**src/rtl/uart_tx_pkg.sv**
```systemverilog
// Shared definitions for the memory-mapped UART transmitter: register offsets,
// STATUS/CTRL bit positions, bus size codes and serialiser state encoding.
package uart_tx_pkg;

    // Word offsets, taken from byte address bits [3:2]
    localparam logic [1:0] OFF_TXDATA  = 2'd0;
    localparam logic [1:0] OFF_STATUS  = 2'd1;
    localparam logic [1:0] OFF_BAUDDIV = 2'd2;
    localparam logic [1:0] OFF_CTRL    = 2'd3;

    localparam int STAT_BUSY    = 0;
    localparam int STAT_FULL    = 1;
    localparam int STAT_EMPTY   = 2;
    localparam int STAT_OVR     = 3;
    localparam int STAT_LVL_LSB = 8;

    localparam int CTRL_TXEN  = 0;
    localparam int CTRL_IRQEN = 1;
    localparam int CTRL_PAREN = 2;

    localparam logic [1:0] HB_BYTE = 2'b00;
    localparam logic [1:0] HB_HALF = 2'b01;
    localparam logic [1:0] HB_WORD = 2'b10;

    typedef enum logic [2:0] {
        S_IDLE   = 3'd0,
        S_START  = 3'd1,
        S_DATA   = 3'd2,
        S_STOP   = 3'd3
`ifdef UART_TX_PARITY_EN
        ,
        S_PARITY = 3'd4
`endif
    } tx_state_t;

    // HB=11 falls into the word case on purpose
    function automatic logic [31:0] hb_mask(input logic [1:0] hb);
        logic [31:0] m;
        case (hb)
            HB_BYTE: m = 32'h0000_00FF;
            HB_HALF: m = 32'h0000_FFFF;
            default: m = 32'hFFFF_FFFF;
        endcase
        return m;
    endfunction

endpackage

```
**src/rtl/uart_tx_fifo.sv**
```systemverilog
// Byte-wide synchronous show-ahead FIFO with occupancy level; DEPTH must be a
// power of two so the pointers wrap naturally.
module uart_tx_fifo #(
    parameter int DEPTH = 8
) (
    input  logic                     clk,
    input  logic                     rst,
    input  logic                     push,
    input  logic [7:0]               wdata,
    input  logic                     pop,
    output logic [7:0]               rdata,
    output logic                     full,
    output logic                     empty,
    output logic [$clog2(DEPTH):0]   level
);

    localparam int AW = $clog2(DEPTH);
    localparam logic [AW:0] FULL_CNT = (AW+1)'(DEPTH);

    logic [7:0]    mem [DEPTH];
    logic [AW-1:0] wr_ptr;
    logic [AW-1:0] rd_ptr;
    logic [AW:0]   count;
    logic          do_push;
    logic          do_pop;

    assign empty   = (count == '0);
    assign full    = (count == FULL_CNT);
    assign do_pop  = pop & ~empty;
    // A pop in the same cycle frees the slot, so a push into a full FIFO still lands
    assign do_push = push & (~full | do_pop);
    assign rdata   = mem[rd_ptr];
    assign level   = count;

    always_ff @(posedge clk or posedge rst) begin
        if (rst) begin
            wr_ptr <= '0;
            rd_ptr <= '0;
            count  <= '0;
        end else begin
            if (do_push) wr_ptr <= wr_ptr + 1'b1;
            if (do_pop)  rd_ptr <= rd_ptr + 1'b1;
            case ({do_push, do_pop})
                2'b10:   count <= count + 1'b1;
                2'b01:   count <= count - 1'b1;
                default: count <= count;
            endcase
        end
    end

    always_ff @(posedge clk) begin
        if (do_push) mem[wr_ptr] <= wdata;
    end

endmodule

```
**src/rtl/uart_tx_periph.sv**
```systemverilog
// Memory-mapped 8N1 UART transmitter: bus decode, registers, TX FIFO and serialiser.
// Optional even-parity bit (CTRL.PAREN) is built when UART_TX_PARITY_EN is defined.
module uart_tx_periph
    import uart_tx_pkg::*;
#(
    parameter logic [31:0] BASE_ADDR   = 32'h0000_2000,
    parameter int          FIFO_DEPTH  = 8,
    parameter logic [15:0] DEFAULT_DIV = 16'd867
) (
    input  logic        i_CLK,
    input  logic        i_RST,
    input  logic        i_BUS_REQ,
    input  logic [31:0] i_BUS_ADDR,
    input  logic [31:0] i_BUS_WDATA,
    input  logic        i_BUS_WE,
    input  logic        i_BUS_RE,
    input  logic [1:0]  i_BUS_HB,
    output logic [31:0] o_BUS_RDATA,
    output logic        o_BUS_GNT,
    output logic        o_TX,
    output logic        o_IRQ
);

    localparam int LVL_W = $clog2(FIFO_DEPTH) + 1;

    logic             sel;
    logic             accept;
    logic             wr_en;
    logic             rd_en;
    logic [1:0]       reg_off;
    logic [31:0]      wmask;
    logic [31:0]      rd_mux;
    logic [31:0]      status_word;
    logic [31:0]      ctrl_word;
    logic             gnt_p1;
    logic [31:0]      rdata_p1;

    logic [15:0]      baud_div;
    logic             txen;
    logic             irqen;
    logic             paren;
    logic             ovr;

    logic             push;
    logic             pop;
    logic [7:0]       fifo_rdata;
    logic             fifo_full;
    logic             fifo_empty;
    logic [LVL_W-1:0] fifo_level;

    tx_state_t        state;
    tx_state_t        state_n;
    logic [15:0]      cnt;
    logic [15:0]      cnt_n;
    logic [2:0]       bit_idx;
    logic [2:0]       bit_n;
    logic [7:0]       shreg;
    logic [7:0]       sh_n;
    logic             tx_n;
    logic             tx_p1;
    logic             irq_p1;
    logic             busy;
    logic             start_ok;
    logic             par_frame;
    logic             unused_bits;

    assign sel     = (i_BUS_ADDR[31:4] == BASE_ADDR[31:4]);
    assign accept  = i_BUS_REQ & sel & ~gnt_p1;
    assign wr_en   = accept & i_BUS_WE;
    assign rd_en   = accept & i_BUS_RE & ~i_BUS_WE;
    assign reg_off = i_BUS_ADDR[3:2];
    assign wmask   = hb_mask(i_BUS_HB);
    assign push    = wr_en & (reg_off == OFF_TXDATA);

    assign unused_bits = ^{i_BUS_ADDR[1:0], i_BUS_WDATA[31:16], wmask[31:16]};

`ifdef UART_TX_PARITY_EN
    logic par_bit;
    logic par_en_p1;
    assign par_frame = par_en_p1;
`else
    assign par_frame = 1'b0;
    assign paren     = 1'b0;
`endif

    uart_tx_fifo #(.DEPTH(FIFO_DEPTH)) u_fifo (
        .clk   (i_CLK),
        .rst   (i_RST),
        .push  (push),
        .wdata (i_BUS_WDATA[7:0]),
        .pop   (pop),
        .rdata (fifo_rdata),
        .full  (fifo_full),
        .empty (fifo_empty),
        .level (fifo_level)
    );

    always_comb begin
        status_word = '0;
        status_word[STAT_BUSY]  = busy;
        status_word[STAT_FULL]  = fifo_full;
        status_word[STAT_EMPTY] = fifo_empty;
        status_word[STAT_OVR]   = ovr;
        status_word[STAT_LVL_LSB +: LVL_W] = fifo_level;
        ctrl_word = '0;
        ctrl_word[CTRL_TXEN]  = txen;
        ctrl_word[CTRL_IRQEN] = irqen;
        ctrl_word[CTRL_PAREN] = paren;
        case (reg_off)
            OFF_STATUS:  rd_mux = status_word;
            OFF_BAUDDIV: rd_mux = {16'h0000, baud_div};
            OFF_CTRL:    rd_mux = ctrl_word;
            default:     rd_mux = '0;
        endcase
    end

    // ---- bus response stage: GNT and read data valid one cycle after accept
    always_ff @(posedge i_CLK or posedge i_RST) begin
        if (i_RST) begin
            gnt_p1   <= 1'b0;
            rdata_p1 <= '0;
        end else begin
            gnt_p1   <= accept;
            rdata_p1 <= rd_en ? rd_mux : '0;
        end
    end

    assign o_BUS_GNT   = gnt_p1;
    assign o_BUS_RDATA = rdata_p1;

    always_ff @(posedge i_CLK or posedge i_RST) begin
        if (i_RST) begin
            baud_div <= DEFAULT_DIV;
            txen     <= 1'b0;
            irqen    <= 1'b0;
            ovr      <= 1'b0;
        end else begin
            if (wr_en && reg_off == OFF_BAUDDIV)
                baud_div <= (baud_div & ~wmask[15:0]) | (i_BUS_WDATA[15:0] & wmask[15:0]);
            if (wr_en && reg_off == OFF_CTRL) begin
                txen  <= i_BUS_WDATA[CTRL_TXEN];
                irqen <= i_BUS_WDATA[CTRL_IRQEN];
            end
            if (push && fifo_full && !pop)
                ovr <= 1'b1;
            else if (wr_en && reg_off == OFF_STATUS && i_BUS_WDATA[STAT_OVR])
                ovr <= 1'b0;
        end
    end

`ifdef UART_TX_PARITY_EN
    always_ff @(posedge i_CLK or posedge i_RST) begin
        if (i_RST)
            paren <= 1'b0;
        else if (wr_en && reg_off == OFF_CTRL)
            paren <= i_BUS_WDATA[CTRL_PAREN];
    end
`endif

    assign busy     = (state != S_IDLE);
    assign start_ok = txen & ~fifo_empty;

    // Serialiser: every state holds for baud_div+1 clocks; baud_div is re-read at each reload
    always_comb begin
        state_n = state;
        cnt_n   = cnt;
        bit_n   = bit_idx;
        sh_n    = shreg;
        pop     = 1'b0;
        tx_n    = 1'b1;
        case (state)
            S_IDLE: begin
                if (start_ok) begin
                    pop     = 1'b1;
                    state_n = S_START;
                    cnt_n   = baud_div;
                    sh_n    = fifo_rdata;
                end
            end
            S_START: begin
                tx_n = 1'b0;
                if (cnt == '0) begin
                    state_n = S_DATA;
                    cnt_n   = baud_div;
                    bit_n   = '0;
                end else begin
                    cnt_n = cnt - 1'b1;
                end
            end
            S_DATA: begin
                tx_n = shreg[0];
                if (cnt == '0) begin
                    cnt_n = baud_div;
                    sh_n  = {1'b0, shreg[7:1]};
                    bit_n = bit_idx + 1'b1;
                    if (bit_idx == 3'd7) begin
`ifdef UART_TX_PARITY_EN
                        state_n = par_frame ? S_PARITY : S_STOP;
`else
                        state_n = S_STOP;
`endif
                    end
                end else begin
                    cnt_n = cnt - 1'b1;
                end
            end
`ifdef UART_TX_PARITY_EN
            S_PARITY: begin
                tx_n = par_bit;
                if (cnt == '0) begin
                    state_n = S_STOP;
                    cnt_n   = baud_div;
                end else begin
                    cnt_n = cnt - 1'b1;
                end
            end
`endif
            S_STOP: begin
                tx_n = 1'b1;
                if (cnt == '0) begin
                    // Chain straight into the next start bit so frames run back-to-back
                    if (start_ok) begin
                        pop     = 1'b1;
                        state_n = S_START;
                        cnt_n   = baud_div;
                        sh_n    = fifo_rdata;
                    end else begin
                        state_n = S_IDLE;
                    end
                end else begin
                    cnt_n = cnt - 1'b1;
                end
            end
            default: state_n = S_IDLE;
        endcase
    end

    // ---- line stage: o_TX is a registered copy of the current state's bit
    always_ff @(posedge i_CLK or posedge i_RST) begin
        if (i_RST) begin
            state   <= S_IDLE;
            cnt     <= '0;
            bit_idx <= '0;
            tx_p1   <= 1'b1;
            irq_p1  <= 1'b0;
        end else begin
            state   <= state_n;
            cnt     <= cnt_n;
            bit_idx <= bit_n;
            tx_p1   <= tx_n;
            irq_p1  <= irqen & fifo_empty & ~busy;
        end
    end

    always_ff @(posedge i_CLK) begin
        shreg <= sh_n;
`ifdef UART_TX_PARITY_EN
        if (pop) begin
            par_bit   <= ^fifo_rdata;
            par_en_p1 <= paren;
        end
`endif
    end

    assign o_TX  = tx_p1;
    assign o_IRQ = irq_p1;

endmodule

```
**config.mk**
```make
export PLATFORM = asap7
export DESIGN_NAME = uart_tx_periph
export DESIGN_NICKNAME = d
export VERILOG_FILES = /design/src/rtl/uart_tx_pkg.sv /design/src/rtl/uart_tx_fifo.sv /design/src/rtl/uart_tx_periph.sv
export SDC_FILE = /design/constraint.sdc
export NUM_CORES = 1
export LEC_CHECK = 0
export ABC_CLOCK_PERIOD_IN_PS = 475
export BUFFER_PORTS_ARGS = -buffer_cell BUFx4_ASAP7_75t_R
export CAP_MARGIN = 10
export CORE_MARGIN = 1
export CORE_UTILIZATION = 43
export CORNER = BC
export CTS_BUF_LIST = BUFx4_ASAP7_75t_R BUFx8_ASAP7_75t_R
export CTS_CLUSTER_DIAMETER = 10
export DETAILED_ROUTE_END_ITERATION = 10
export GPL_TIMING_DRIVEN = 0
export PLACE_DENSITY = 0.69
export SLEW_MARGIN = 5
export SYNTH_ARGS = -nofsm -noshare
export SYNTH_HDL_FRONTEND = slang
export SYNTH_SLANG_ARGS = --single-unit
```
**constraint.sdc**
```tcl
# times in ps, capacitances in fF
create_clock -name i_CLK -period 475 [get_ports i_CLK]
set_input_delay 23.75 -clock i_CLK [delete_from_list [all_inputs] [get_ports i_CLK]]
set_output_delay 23.75 -clock i_CLK [all_outputs]
set_load 3 [all_outputs]
```
==> results.sh, run 1 <==
export IMPL_critPathRequiredTime_ps=523
export IMPL_pwr_share_clk=0.479
export IMPL_post_synth_design_cell_area_um2=110.0
export IMPL_run_status="complete, no violations"
export IMPL_cell_type_with_the_highest_aggregate_area_in_the_netlist="DFFASRHQNx1"
export IMPL_whs_ps=0.8274
export IMPL_regArea_um2=47.15
export IMPL_std_cell_rows=58
export IMPL_critical_path_peak_fanout=10
export IMPL_hp_class="input pin to asynchronous set/reset pin"
export IMPL_vias_per_cell=6.886
export IMPL_yosys_area_share_simple=0.2309
export IMPL_synth_adder_area_share=0.003049
export IMPL_asyncSetResetFlopFracSynth=0.4894
export IMPL_placeableCoreArea_um2=249.5
export IMPL_drt_first_pass_iters=4
export IMPL_post_synth_main_area_contributors="DFFASRHQNx1 24%, DFFHQNx1 19%, NAND2x1 9.9%, OA21x2 8.3%, OA211x2 4.2%"
export IMPL_iteration_0_drc_count_of_the_detailed_router=177
export IMPL_place_area_um2=123.6
export IMPL_grt_pass1_vias=7273
export IMPL_criticalPathCategory="flop to flop"
export IMPL_timing_clock_skew_ps=6.340
export IMPL_setup_repair_after_global_routing_missed_its_margin="no"
export IMPL_path_clk_slew_ps=16
export IMPL_max_clock_freq_ghz=3.438
export IMPL_critical_path_endpoint_type="flop"
export IMPL_remaining_max_slew_budget_at_the_tightest_pin=0.6512
export IMPL_setup_violations=0
export IMPL_multiInputGateArea_um2=53.01
export IMPL_detailed_placement_hpwl_mm=1.672
export IMPL_chipWidth_um=17.99
export IMPL_die_y_um=17.99
export IMPL_synth_compound_gate_area_share=0.2261
export IMPL_switching_share=0.2878
export IMPL_port_buffers=61
export IMPL_synth_seq_cells=141
export IMPL_path_buf_inv=1
export IMPL_dp_cells=1067
export IMPL_largest_vdd_supply_drop_uv=2201
export IMPL_seq_area_frac_synth=0.4287
export IMPL_tritoncts="done"
export IMPL_root_buffer_selected_by_cts="BUFx4"
export IMPL_hold_viol_final=0
export IMPL_antenna_cells=0
export IMPL_max_stage_delay_ps=59
export IMPL_globalplace_congestion=0.5672
export IMPL_via_count=7781
export IMPL_pwr_density_mw_per_mm2=6470
export IMPL_internal_power_mw=0.6058
export IMPL_drc_errors=0
export IMPL_syn2layout_area_growth_pct=19.54
export IMPL_layout_worst_path_cycle_share=0.6123
export IMPL_clock_path_buffers=2
export IMPL_p_switching_mw=0.2448
export IMPL_drv_max_cap_violation_count=0
export IMPL_synthesis_instances=806
export IMPL_synth_comb_area_leader="simple AND/OR/NAND/NOR gates"
export IMPL_setup_total_negative_slack_ps=0
export IMPL_path_cells="AND4x2, NOR2x2, OA211x2, BUFx6f, AND2x4, FAx1, NOR2x1, AO22x1, XNOR2x2"
export IMPL_timing_final_crit_period_ps=290.8
export IMPL_clock_tree_htree_level_count=4
export IMPL_report_final_slew_viol_count=0
export IMPL_critPathTopFamily="simple AND/OR/NAND/NOR gates"
export IMPL_die_area_um2=323.7
export IMPL_post_synth_cell_types=46
export IMPL_design_area_um2=131.5
export IMPL_tightestPinTransition_ps=111.6
export IMPL_global_route_overflow_total=0
export IMPL_insertion_delay_ps=62
export IMPL_synth_top_cell_area_share=0.2378
export IMPL_routed_wire_length_per_instance_um=2.050
export IMPL_ant_nets=0
export IMPL_cts_resized=0
export IMPL_timing_critical_path_slowest_stage_cell="DFFASRHQNx1"
export IMPL_nNetsFinal=1073
export IMPL_grt_start_max_net_pins=38
export IMPL_initial_standard_cell_utilization_of_the_core=0.4409
export IMPL_postSynth_topFlopCell="DFFHQNx1"
export IMPL_instances_no_fill=1130
export IMPL_wirelength_mm=2.317
export IMPL_final_fill_count=1278
export IMPL_grt_use_total=0.08802
export IMPL_cts_made_buffers=17
export IMPL_synth_xor_area_share=0.02187
export IMPL_power_share_sequential=0.456
export IMPL_power_leakage_nw=86.68
export IMPL_yosys_warnings=1
export IMPL_arrival_ps=339
export IMPL_layout_drive_gt1_share=0.3974
export IMPL_timing_critical_path_from_type="flop"
export IMPL_synthesized_area_divided_by_synthesized_cell_count_um2=0.1365
export IMPL_power_combinational_fraction=0.065
export IMPL_cts_sinks=141
export IMPL_io_pins=106
export IMPL_grt_pass1_wl_mm=3.662
through the flow:
step	util	worst slack (ps)	power, mW
2_1_floorplan	-	211.7	0.4300
3_3_place_gp	0.4940	188.2	0.4477
3_5_place_dp	0.4953	187.7	0.4481
4_1_cts	0.5271	185.9	0.8545
5_1_grt	0.5271	175.5	0.8701
6_report	0.5271	184.2	0.8508
power by group through the flow:
stage	clock [mW]	combinational (mW)	sequential, mW
floorplan	0	0.0287	0.401
global placement	0	0.0457	0.402
detailed placement	0	0.0472	0.401
CTS	0.411	0.0550	0.388
global route	0.424	0.0581	0.388
finish	0.407	0.0554	0.388
placed cells by master, fill, tap and decap left out, types with 6 or more instances in the layout:
cell type	n
BUFx4	62
AO211x2	7
NOR2x1	21
NAND2x2	6
DFFASRHQNx1	69
AND4x1	6
BUFx2	74
AND3x1	23
DFFHQNx1	72
AO21x2	8
OA21x2	89
OAI22x1	7
BUFx8	17
XNOR2x2	10
AO21x1	31
OA211x2	40
INVx1	92
OR3x1	29
NAND2x1	125
TIEHIx1	69
BUFx3	10
BUFx6f	8
AOI21x1	8
OAI21x1	9
OR4x1	13
AND2x2	21
TIELOx1	16
OA22x2	6
AO32x1	6
final timing paths:
check | depth (start not counted) | slack, ps | to | from
min in group i_CLK | 3 | 1 | u_fifo.mem[6][4] | i_BUS_WDATA[4]
min reg2reg | 1 | 35 | o_TX | shreg[0]
min | 3 | 0.8 | cnt[10] | i_RST
max reg2reg | 9 | 184 | u_fifo.level[2] | u_fifo.level[0]
max in group asynchronous | 4 | 390 | baud_div[6] | i_RST
max | 9 | 184 | u_fifo.level[2] | u_fifo.level[0]
tightest hold or removal path, delay by kind of cell:
kind                   cells  cell delay [ps]
buffers and inverters      3               68
state kept, by name, summed over array words and instances, names as in the netlist:
signal and count:
u_fifo.mem 64, o_BUS_RDATA 16, state 2, irqen 1, cnt 16, shreg 8, o_IRQ 1, bit_idx 3
u_fifo.rd_ptr 3, txen 1, u_fifo.level 4, o_TX 1, baud_div 16, o_BUS_GNT 1, u_fifo.wr_ptr 3, ovr 1
logic make-up (layout without fill, tap and decap cells):
kind of cell / count (synthesis) / in the layout
AO/OA/AOI/OAI: 220 / 220
XOR/XNOR: 15 / 15
adder cells (fa/ha/maj): 2 / 2
buffers and inverters: 157 / 282
flip-flops: 141 / 141
other: 2 / 85
AND/OR/NAND/NOR: 269 / 269
per-layer routing:
layer / GRT usage / wire (um) / vias up
M5: 0.02048 / 56 / 0
M7: 0 / 0 / -
M1: - / - / 3010
M6: 0 / 0 / 0
M3: 0.1755 / 1117 / 448
M2: 0.2099 / 909 / 4258
M4: 0.02441 / 233 / 65
final cells by class:
type / instances / share of cell area
multi-input combinational: 506 / 0.4032
buffer: 64 / 0.04314
tie: 85 / 0.02828
tap: 116 / 0.02573
inverter: 93 / 0.03105
sequential: 141 / 0.3586
clock inverter: 14 / 0.01963
clock buffer: 18 / 0.02340
timing repair buffer: 93 / 0.06698
cells in the mapped netlist (all sizes together), types with 7 or more instances:
| library cell | n |
|---|---|
| AND4 | 9 |
| OA21 | 89 |
| DFFHQN | 72 |
| OAI21 | 9 |
| XNOR2 | 10 |
| OR2 | 7 |
| NAND2 | 131 |
| AO21 | 39 |
| DFFASRHQN | 69 |
| OR4 | 13 |
| OR3 | 29 |
| NOR2 | 23 |
| AOI21 | 8 |
| OA211 | 40 |
| AND2 | 22 |
| BUF | 64 |
| INV | 93 |
| AO211 | 7 |
| AND3 | 23 |
| OAI22 | 7 |
what timing repair did:
action                                 4_1_cts  5_1_grt
setup buffers                                0        0
endpoints found under the hold margin      108        0
hold buffers                                31        0
Power figures use the tool's default switching activity.
==> run 2: changes to the inputs <==
--- a/config.mk
+++ b/config.mk
@@ -5,7 +5,7 @@
 export SDC_FILE = /design/constraint.sdc
 export NUM_CORES = 1
 export LEC_CHECK = 0
-export ABC_CLOCK_PERIOD_IN_PS = 475
+export ABC_CLOCK_PERIOD_IN_PS = 267
 export BUFFER_PORTS_ARGS = -buffer_cell BUFx4_ASAP7_75t_R
 export CAP_MARGIN = 10
 export CORE_MARGIN = 1
@@ -15,7 +15,7 @@
 export CTS_CLUSTER_DIAMETER = 10
 export DETAILED_ROUTE_END_ITERATION = 10
 export GPL_TIMING_DRIVEN = 0
-export PLACE_DENSITY = 0.69
+export PLACE_DENSITY = 0.71
 export SLEW_MARGIN = 5
 export SYNTH_ARGS = -nofsm -noshare
 export SYNTH_HDL_FRONTEND = slang
==> constraint.sdc (replaced) <==
# times in ps, capacitances in fF
create_clock -name i_CLK -period 267 [get_ports i_CLK]
set_input_delay 13.35 -clock i_CLK [delete_from_list [all_inputs] [get_ports i_CLK]]
set_output_delay 13.35 -clock i_CLK [all_outputs]
set_load 3 [all_outputs]
==> run 2 against run 1 <==
  * Register-to-register slack lost 180 ps
  * Maximum frequency increased by 10%
  * Power up 85%
  * Global-route usage increased by 0.30 points
  * Worst hold slack gained 2.2 ps
  * Critical path depth stayed put
  * Combinational power grew 90%
  * Die area is the same
  * Routed wire length rose by 4.7%
==> results.sh, run 2 (synthesis results as in run 1) <==
export IMPL_run_status="complete, no violations"
export IMPL_syn2layout_area_growth_pct=24.36
export IMPL_drc_errors=0
export IMPL_layout_worst_path_cycle_share=0.9859
export IMPL_final_fill_count=1263
export IMPL_critical_path_peak_fanout=7
export IMPL_vias_per_cell=6.845
export IMPL_via_count=8057
export IMPL_die_area_um2=323.7
export IMPL_post_route_utilization=0.5483
export IMPL_critical_path_endpoint_type="flop"
export IMPL_max_clock_freq_ghz=3.799
export IMPL_routed_wire_length_per_instance_um=2.062
export IMPL_hp_class="input pin to flop"
export IMPL_antenna_cells=0
export IMPL_io_pins=106
export IMPL_report_final_slew_viol_count=0
export IMPL_ant_nets=0
export IMPL_drv_max_cap_violation_count=0
export IMPL_port_buffers=61
export IMPL_placeableCoreArea_um2=249.5
export IMPL_timing_clock_skew_ps=5.473
export IMPL_max_stage_delay_ps=56
export IMPL_cts_made_buffers=17
export IMPL_iteration_0_drc_count_of_the_detailed_router=183
export IMPL_tritoncts="done"
export IMPL_timing_final_crit_period_ps=263.2
export IMPL_layout_drive_gt1_share=0.4251
export IMPL_layout_cells_most_common_list="125 x NAND2x1, 101 x BUFx2, 92 x INVx1"
export IMPL_setup_violations=0
export IMPL_largest_register_ffs=64
export IMPL_final_common_cell="NAND2x1"
export IMPL_nNetsFinal=1120
export IMPL_globalplace_congestion=0.5643
export IMPL_std_cell_rows=58
export IMPL_remaining_max_slew_budget_at_the_tightest_pin=0.6142
export IMPL_root_buffer_selected_by_cts="BUFx4"
export IMPL_wirelength_mm=2.427
export IMPL_pwr_density_mw_per_mm2=11530
export IMPL_insertion_delay_ps=62
export IMPL_initial_standard_cell_utilization_of_the_core=0.4409
export IMPL_detailed_placement_hpwl_mm=1.669
export IMPL_hold_viol_final=0
export IMPL_clock_tree_htree_level_count=4
export IMPL_criticalPathCategory="flop to flop"
export IMPL_arrival_ps=309
export IMPL_timing_critical_path_from_type="flop"
export IMPL_drt_first_pass_iters=4
export IMPL_critPathRequiredTime_ps=313
export IMPL_setup_total_negative_slack_ps=0
export IMPL_path_buf_inv=1
export IMPL_tightestPinTransition_ps=123.5
export IMPL_path_cells="AND4x1, AND5x2, OA211x2, BUFx6f, AND2x4, FAx1, NOR2x1, AO22x2, XNOR2x2"
export IMPL_path_clk_slew_ps=16
export IMPL_cts_sinks=141
export IMPL_grt_pass1_wl_mm=3.758
export IMPL_grt_pass1_vias=7294
export IMPL_grt_use_total=0.09098
export IMPL_critPathTopFamily="simple AND/OR/NAND/NOR gates"
export IMPL_timing_critical_path_slowest_stage_cell="DFFASRHQNx1"
export IMPL_grt_start_max_net_pins=36
export IMPL_power_leakage_nw=91.23
export IMPL_regMostFlops="u_fifo.mem"
export IMPL_global_route_overflow_total=0
export IMPL_chipWidth_um=17.99
export IMPL_die_y_um=17.99
export IMPL_p_total_mw=1.577
export IMPL_clock_path_buffers=2
export IMPL_largest_vdd_supply_drop_uv=6149
[run 2: cell count changes in the layout (fill, tap and decap cells not counted), sizes merged]
cell and delta:
BUF +46, INV -6, CKINVDC +7
[run 2: where the power goes]
part           switching [mW]  leakage (nW)  internal (mW)
clock                   0.432          4.43          0.350
combinational          0.0540          69.5         0.0510
sequential            0.00355          17.3          0.686
[run 2: repair_timing]
action	4_1_cts	5_1_grt
resized for setup	0	1
endpoints found under the hold margin	118	4
pin swaps	2	3
hold buffers	56	2
endpoints found under the setup margin	62	26
setup buffers	13	7
[run 2: stage by stage]
step	instances	cell area, um^2	worst slack, ps	hold slack [ps]
floorplan	889	113.6	3.709	18.23
global placement	1066	123.2	-18.93	29.10
detailed placement	1067	123.6	-20.08	28.93
CTS	1168	136.0	1.454	0.3454
global route	1177	136.8	-0.7172	1.123
finish	1177	136.8	3.778	3.052
[run 2: worst reg2reg max path: stages, from the launching register on]
cell	delay (ps)
DFFASRHQNx1	56
AND4x1	29
AND5x2	36
OA211x2	27
BUFx6f	16
AND2x4	20
FAx1	18
NOR2x1	10
AO22x2	17
XNOR2x2	20
[run 2: metal layers]
| metal | routed length (um) | global-route usage | vias up |
|---|---|---|---|
| M7 | 0 | 0 | - |
| M6 | 0 | 0 | 0 |
| M5 | 55 | 0.01849 | 0 |
| M4 | 240 | 0.02417 | 66 |
| M3 | 1153 | 0.1770 | 476 |
| M2 | 978 | 0.2259 | 4411 |
| M1 | - | - | 3104 |
[run 2: path summary, 6_finish.rpt]
| check | startpoint | endpoint | slack [ps] | cells after the start |
|---|---|---|---|---|
| max reg2reg | cnt[14] | u_fifo.level[2] | 4 | 9 |
| min | i_BUS_WDATA[6] | u_fifo.mem[3][6] | 3 | 5 |
| max in group asynchronous | i_RST | baud_div[1] | 171 | 5 |
| min reg2reg | shreg[0] | o_TX | 35 | 1 |
| max | cnt[14] | u_fifo.level[2] | 4 | 9 |
| min in group asynchronous | i_RST | baud_div[13] | 7 | 4 |
[run 2: cell type report]
| type | instances | area [um^2] | area share |
|---|---|---|---|
| Buffer | 64 | 5.672 | 0.04146 |
| Clock buffer | 17 | 2.901 | 0.02121 |
| Clock inverter | 15 | 4.330 | 0.03166 |
| Inverter | 93 | 4.082 | 0.02984 |
| Multi-Input combinational cell | 506 | 53.03 | 0.3877 |
| Sequential cell | 141 | 47.15 | 0.3447 |
| Tap cell | 116 | 3.383 | 0.02473 |
| Tie cell | 85 | 3.718 | 0.02718 |
| Timing Repair Buffer | 140 | 12.52 | 0.09156 |
==> run 3: changes to the inputs <==
--- a/config.mk
+++ b/config.mk
@@ -19,4 +19,6 @@
 export SLEW_MARGIN = 5
 export SYNTH_ARGS = -nofsm -noshare
 export SYNTH_HDL_FRONTEND = slang
+export SYNTH_HIERARCHICAL = 1
+export SYNTH_MINIMUM_KEEP_SIZE = 0
 export SYNTH_SLANG_ARGS = --single-unit
==> run 3 against run 2 <==
  * The run now ends with negative setup slack unresolved
  * Non-clock buffer count increased by 18
  * Sequential share of layout area decreased by 0.69 points
  * Utilization decreased by 0.19 points
  * Sequential power decreased by 6.7%
  * Via count increased by 8.6%
  * Worst hold slack got worse by 0.12 ps
  * Critical endpoint is now u_fifo/level[1]
==> results.sh, run 3 <==
export IMPL_post_synth_main_area_contributors="DFFASRHQNx1 23%, DFFHQNx1 19%, AO21x1 5.6%, INVx1 5.2%, AND3x1 5.0%"
export IMPL_cts_sinks=141
export IMPL_seq_area_frac_synth=0.4234
export IMPL_vias_per_cell=7.094
export IMPL_min_delay_path_depth=4
export IMPL_setup_total_negative_slack_ps=-298.5
export IMPL_drc_errors=0
export IMPL_wirelength_mm=2.606
export IMPL_port_buffers=70
export IMPL_layout_drive_gt1_share=0.3758
export IMPL_rr_startpoint="cnt[7]"
export IMPL_synthMostInstantiatedCell="INVx1"
export IMPL_run_status="complete, but fails checks"
export IMPL_critPathTopFamily="simple AND/OR/NAND/NOR gates"
export IMPL_postSynth_topFlopCell="DFFHQNx1"
export IMPL_cell_type_with_the_highest_aggregate_area_in_the_netlist="DFFASRHQNx1"
export IMPL_criticalPathCategory="flop to flop"
export IMPL_synthesis_instances=849
export IMPL_preCtsSetupSlack_ps=-68.28
export IMPL_grt_pass1_wl_mm=3.992
export IMPL_worst_reg2reg_endpoint="u_fifo/level[1]"
export IMPL_drt_first_pass_iters=4
export IMPL_max_stage_delay_ps=53
export IMPL_synth_seq_cells=141
export IMPL_r2r_setup_slack_ps=-16
export IMPL_clock_path_buffers=2
export IMPL_timing_critical_path_slowest_stage_cell="DFFASRHQNx1"
export IMPL_regMostFlops="u_fifo/mem"
export IMPL_cts_made_buffers=17
export IMPL_path_cells="AND3x1, AND5x1, AO22x2, INVx5, OR2x6, NOR2x2, FAx1, BUFx3, AND4x1, AO21x1, AOI221x1"
export IMPL_pwr_density_mw_per_mm2=12030
export IMPL_worst_r2r_path_depth=11
export IMPL_report_final_slew_viol_count=0
export IMPL_chipWidth_um=18.09
export IMPL_post_synth_cell_types=45
export IMPL_clock_tree_htree_level_count=4
export IMPL_asyncSetResetFlopFracSynth=0.4894
export IMPL_grt_use_total=0.09635
export IMPL_initial_standard_cell_utilization_of_the_core=0.4359
export IMPL_layout_worst_path_cycle_share=1.059
export IMPL_routed_wl_m3_mm=1.326
export IMPL_critPathRequiredTime_ps=318
export IMPL_dp_cells=1120
export IMPL_postLayoutSetupSlackWorst_ps=-15.87
export IMPL_ant_nets=0
export IMPL_placeableCoreArea_um2=255.5
export IMPL_power_leakage_nw=92.66
export IMPL_antenna_cells=0
export IMPL_critical_path_endpoint_type="flop"
export IMPL_yosys_warnings=33
export IMPL_drv_max_cap_violation_count=0
export IMPL_drt_m2_wl_um=942
export IMPL_grt_start_max_net_pins=33
export IMPL_timing_final_crit_period_ps=282.9
export IMPL_std_cell_rows=59
export IMPL_design_area_um2=139.6
export IMPL_remaining_max_slew_budget_at_the_tightest_pin=0.6421
export IMPL_arrival_ps=334
export IMPL_routed_wl_m4_um=255
export IMPL_violations="negative setup slack"
export IMPL_timing_clock_skew_ps=6.178
export IMPL_post_synth_design_cell_area_um2=111.4
export IMPL_detailed_placement_hpwl_mm=1.764
export IMPL_whs_ps=2.932
export IMPL_synthesized_area_divided_by_synthesized_cell_count_um2=0.1312
export IMPL_largest_register_ffs=64
export IMPL_hp_class="input pin to flop"
export IMPL_globalplace_congestion=0.5604
export IMPL_hold_viol_final=0
export IMPL_io_pins=106
export IMPL_hold_start="i_BUS_WDATA[1]"
export IMPL_max_clock_freq_ghz=3.535
export IMPL_instances_no_fill=1233
export IMPL_insertion_delay_ps=61
export IMPL_die_area_um2=327.3
export IMPL_largest_vdd_supply_drop_uv=5173
export IMPL_worstHoldEndpoint="u_fifo/mem[1][1]"
export IMPL_tightestPinTransition_ps=114.5
export IMPL_die_y_um=18.09
export IMPL_layout_cells_most_common_list="131 x INVx1, 86 x BUFx2, 72 x BUFx4, 72 x DFFHQNx1, 71 x AO21x1"
export IMPL_iteration_0_drc_count_of_the_detailed_router=242
export IMPL_via_count=8747
export IMPL_routed_wire_length_per_instance_um=2.114
export IMPL_ys_top_cells_by_count="133 x INVx1, 72 x DFFHQNx1, 71 x AO21x1"
export IMPL_timing_critical_path_from_type="flop"
export IMPL_path_buf_inv=2
export IMPL_syn2layout_area_growth_pct=25.36
export IMPL_root_buffer_selected_by_cts="BUFx4"
export IMPL_p_total_mw=1.679
export IMPL_nNetsFinal=1174
export IMPL_synth_top_cell_area_share=0.2349
export IMPL_global_route_overflow_total=0
export IMPL_path_clk_slew_ps=15
export IMPL_tritoncts="done"
export IMPL_post_route_utilization=0.5464
export IMPL_setup_repair_after_global_routing_missed_its_margin="yes"
export IMPL_final_common_cell="INVx1"
export IMPL_setup_violations=39
export IMPL_critical_path_peak_fanout=5
export IMPL_place_area_um2=126.7
export IMPL_grt_pass1_vias=7879
run 3: cell types whose count changed after synthesis, sizes merged, moves of 14 or more:
cell   previous run  this run
NAND2           131        54
AO21             39        98
OA21             89        44
AND3             23        65
INV              93       133
OR5               5        21
OR3              29        15
run 3: report_power, final:
part	switching, mW	internal, mW	total, mW
Clock	0.376	0.328	0.704
Combinational	0.181	0.150	0.331
Sequential	0.00277	0.642	0.644
Total	0.560	1.12	1.68
run 3: worst reg2reg max path: stages, from the launching register on:
cell	delay (ps)
DFFASRHQNx1	53
AND3x1	24
AND5x1	34
AO22x2	26
INVx5	7
OR2x6	19
NOR2x2	9
FAx1	38
BUFx3	18
AND4x1	22
AO21x1	13
AOI221x1	10
run 3: area by class of cell:
class	instances	area (um^2)
multi-input combinational	502	52.65
sequential	141	47.15
buffer	64	6.167
timing repair buffer	158	14.67
inverter	133	5.890
tie	85	3.718
clock inverter	15	3.018
clock buffer	17	2.901
fill	1339	115.9
tap	118	3.441
run 3: repair_timing:
action | CTS | global route
setup buffers | 23 | 14
pin swaps | 9 | 9
setup endpoints to repair | 80 | 75
cloned | 7 | 0
gates resized for setup | 23 | 2
hold endpoints to repair | 114 | 8
hold buffers | 38 | 5
run 3: layer usage:
metal,track usage,vias up,part of all wire
M6,0,0,0
M4,0.01951,94,0.098
M2,0.2243,4719,0.36
M7,0,-,0
M5,0.02702,0,0.031
M3,0.1991,603,0.51
M1,-,3331,-
run 3: cells by family (layout without fill, tap and decap cells):
family	Yosys count	in the layout	share of synthesized area
other	3	85	0.001178
AND/OR/NAND/NOR	257	257	0.2213
adder cells (fa/ha/maj)	2	2	0.003011
XOR/XNOR	15	15	0.02173
AO/OA/AOI/OAI	228	228	0.2192
flip-flops	141	141	0.4234
buffers and inverters	203	387	0.1102
run 3: how the worst max path moves through the flow:
stage,to,slack [ps],cells after the start,startpoint
6_report,u_fifo/level[1],-16,11,cnt[7]
5_1_grt,u_fifo/level[1],-23,11,o_BUS_GNT
4_1_cts,u_fifo/level[1],-28,14,u_fifo/level[2]
3_5_place_dp,u_fifo/level[1],-68,13,u_fifo/level[0]
3_3_place_gp,u_fifo/level[1],-68,13,u_fifo/level[1]
2_1_floorplan,u_fifo/level[1],-41,13,u_fifo/level[2]
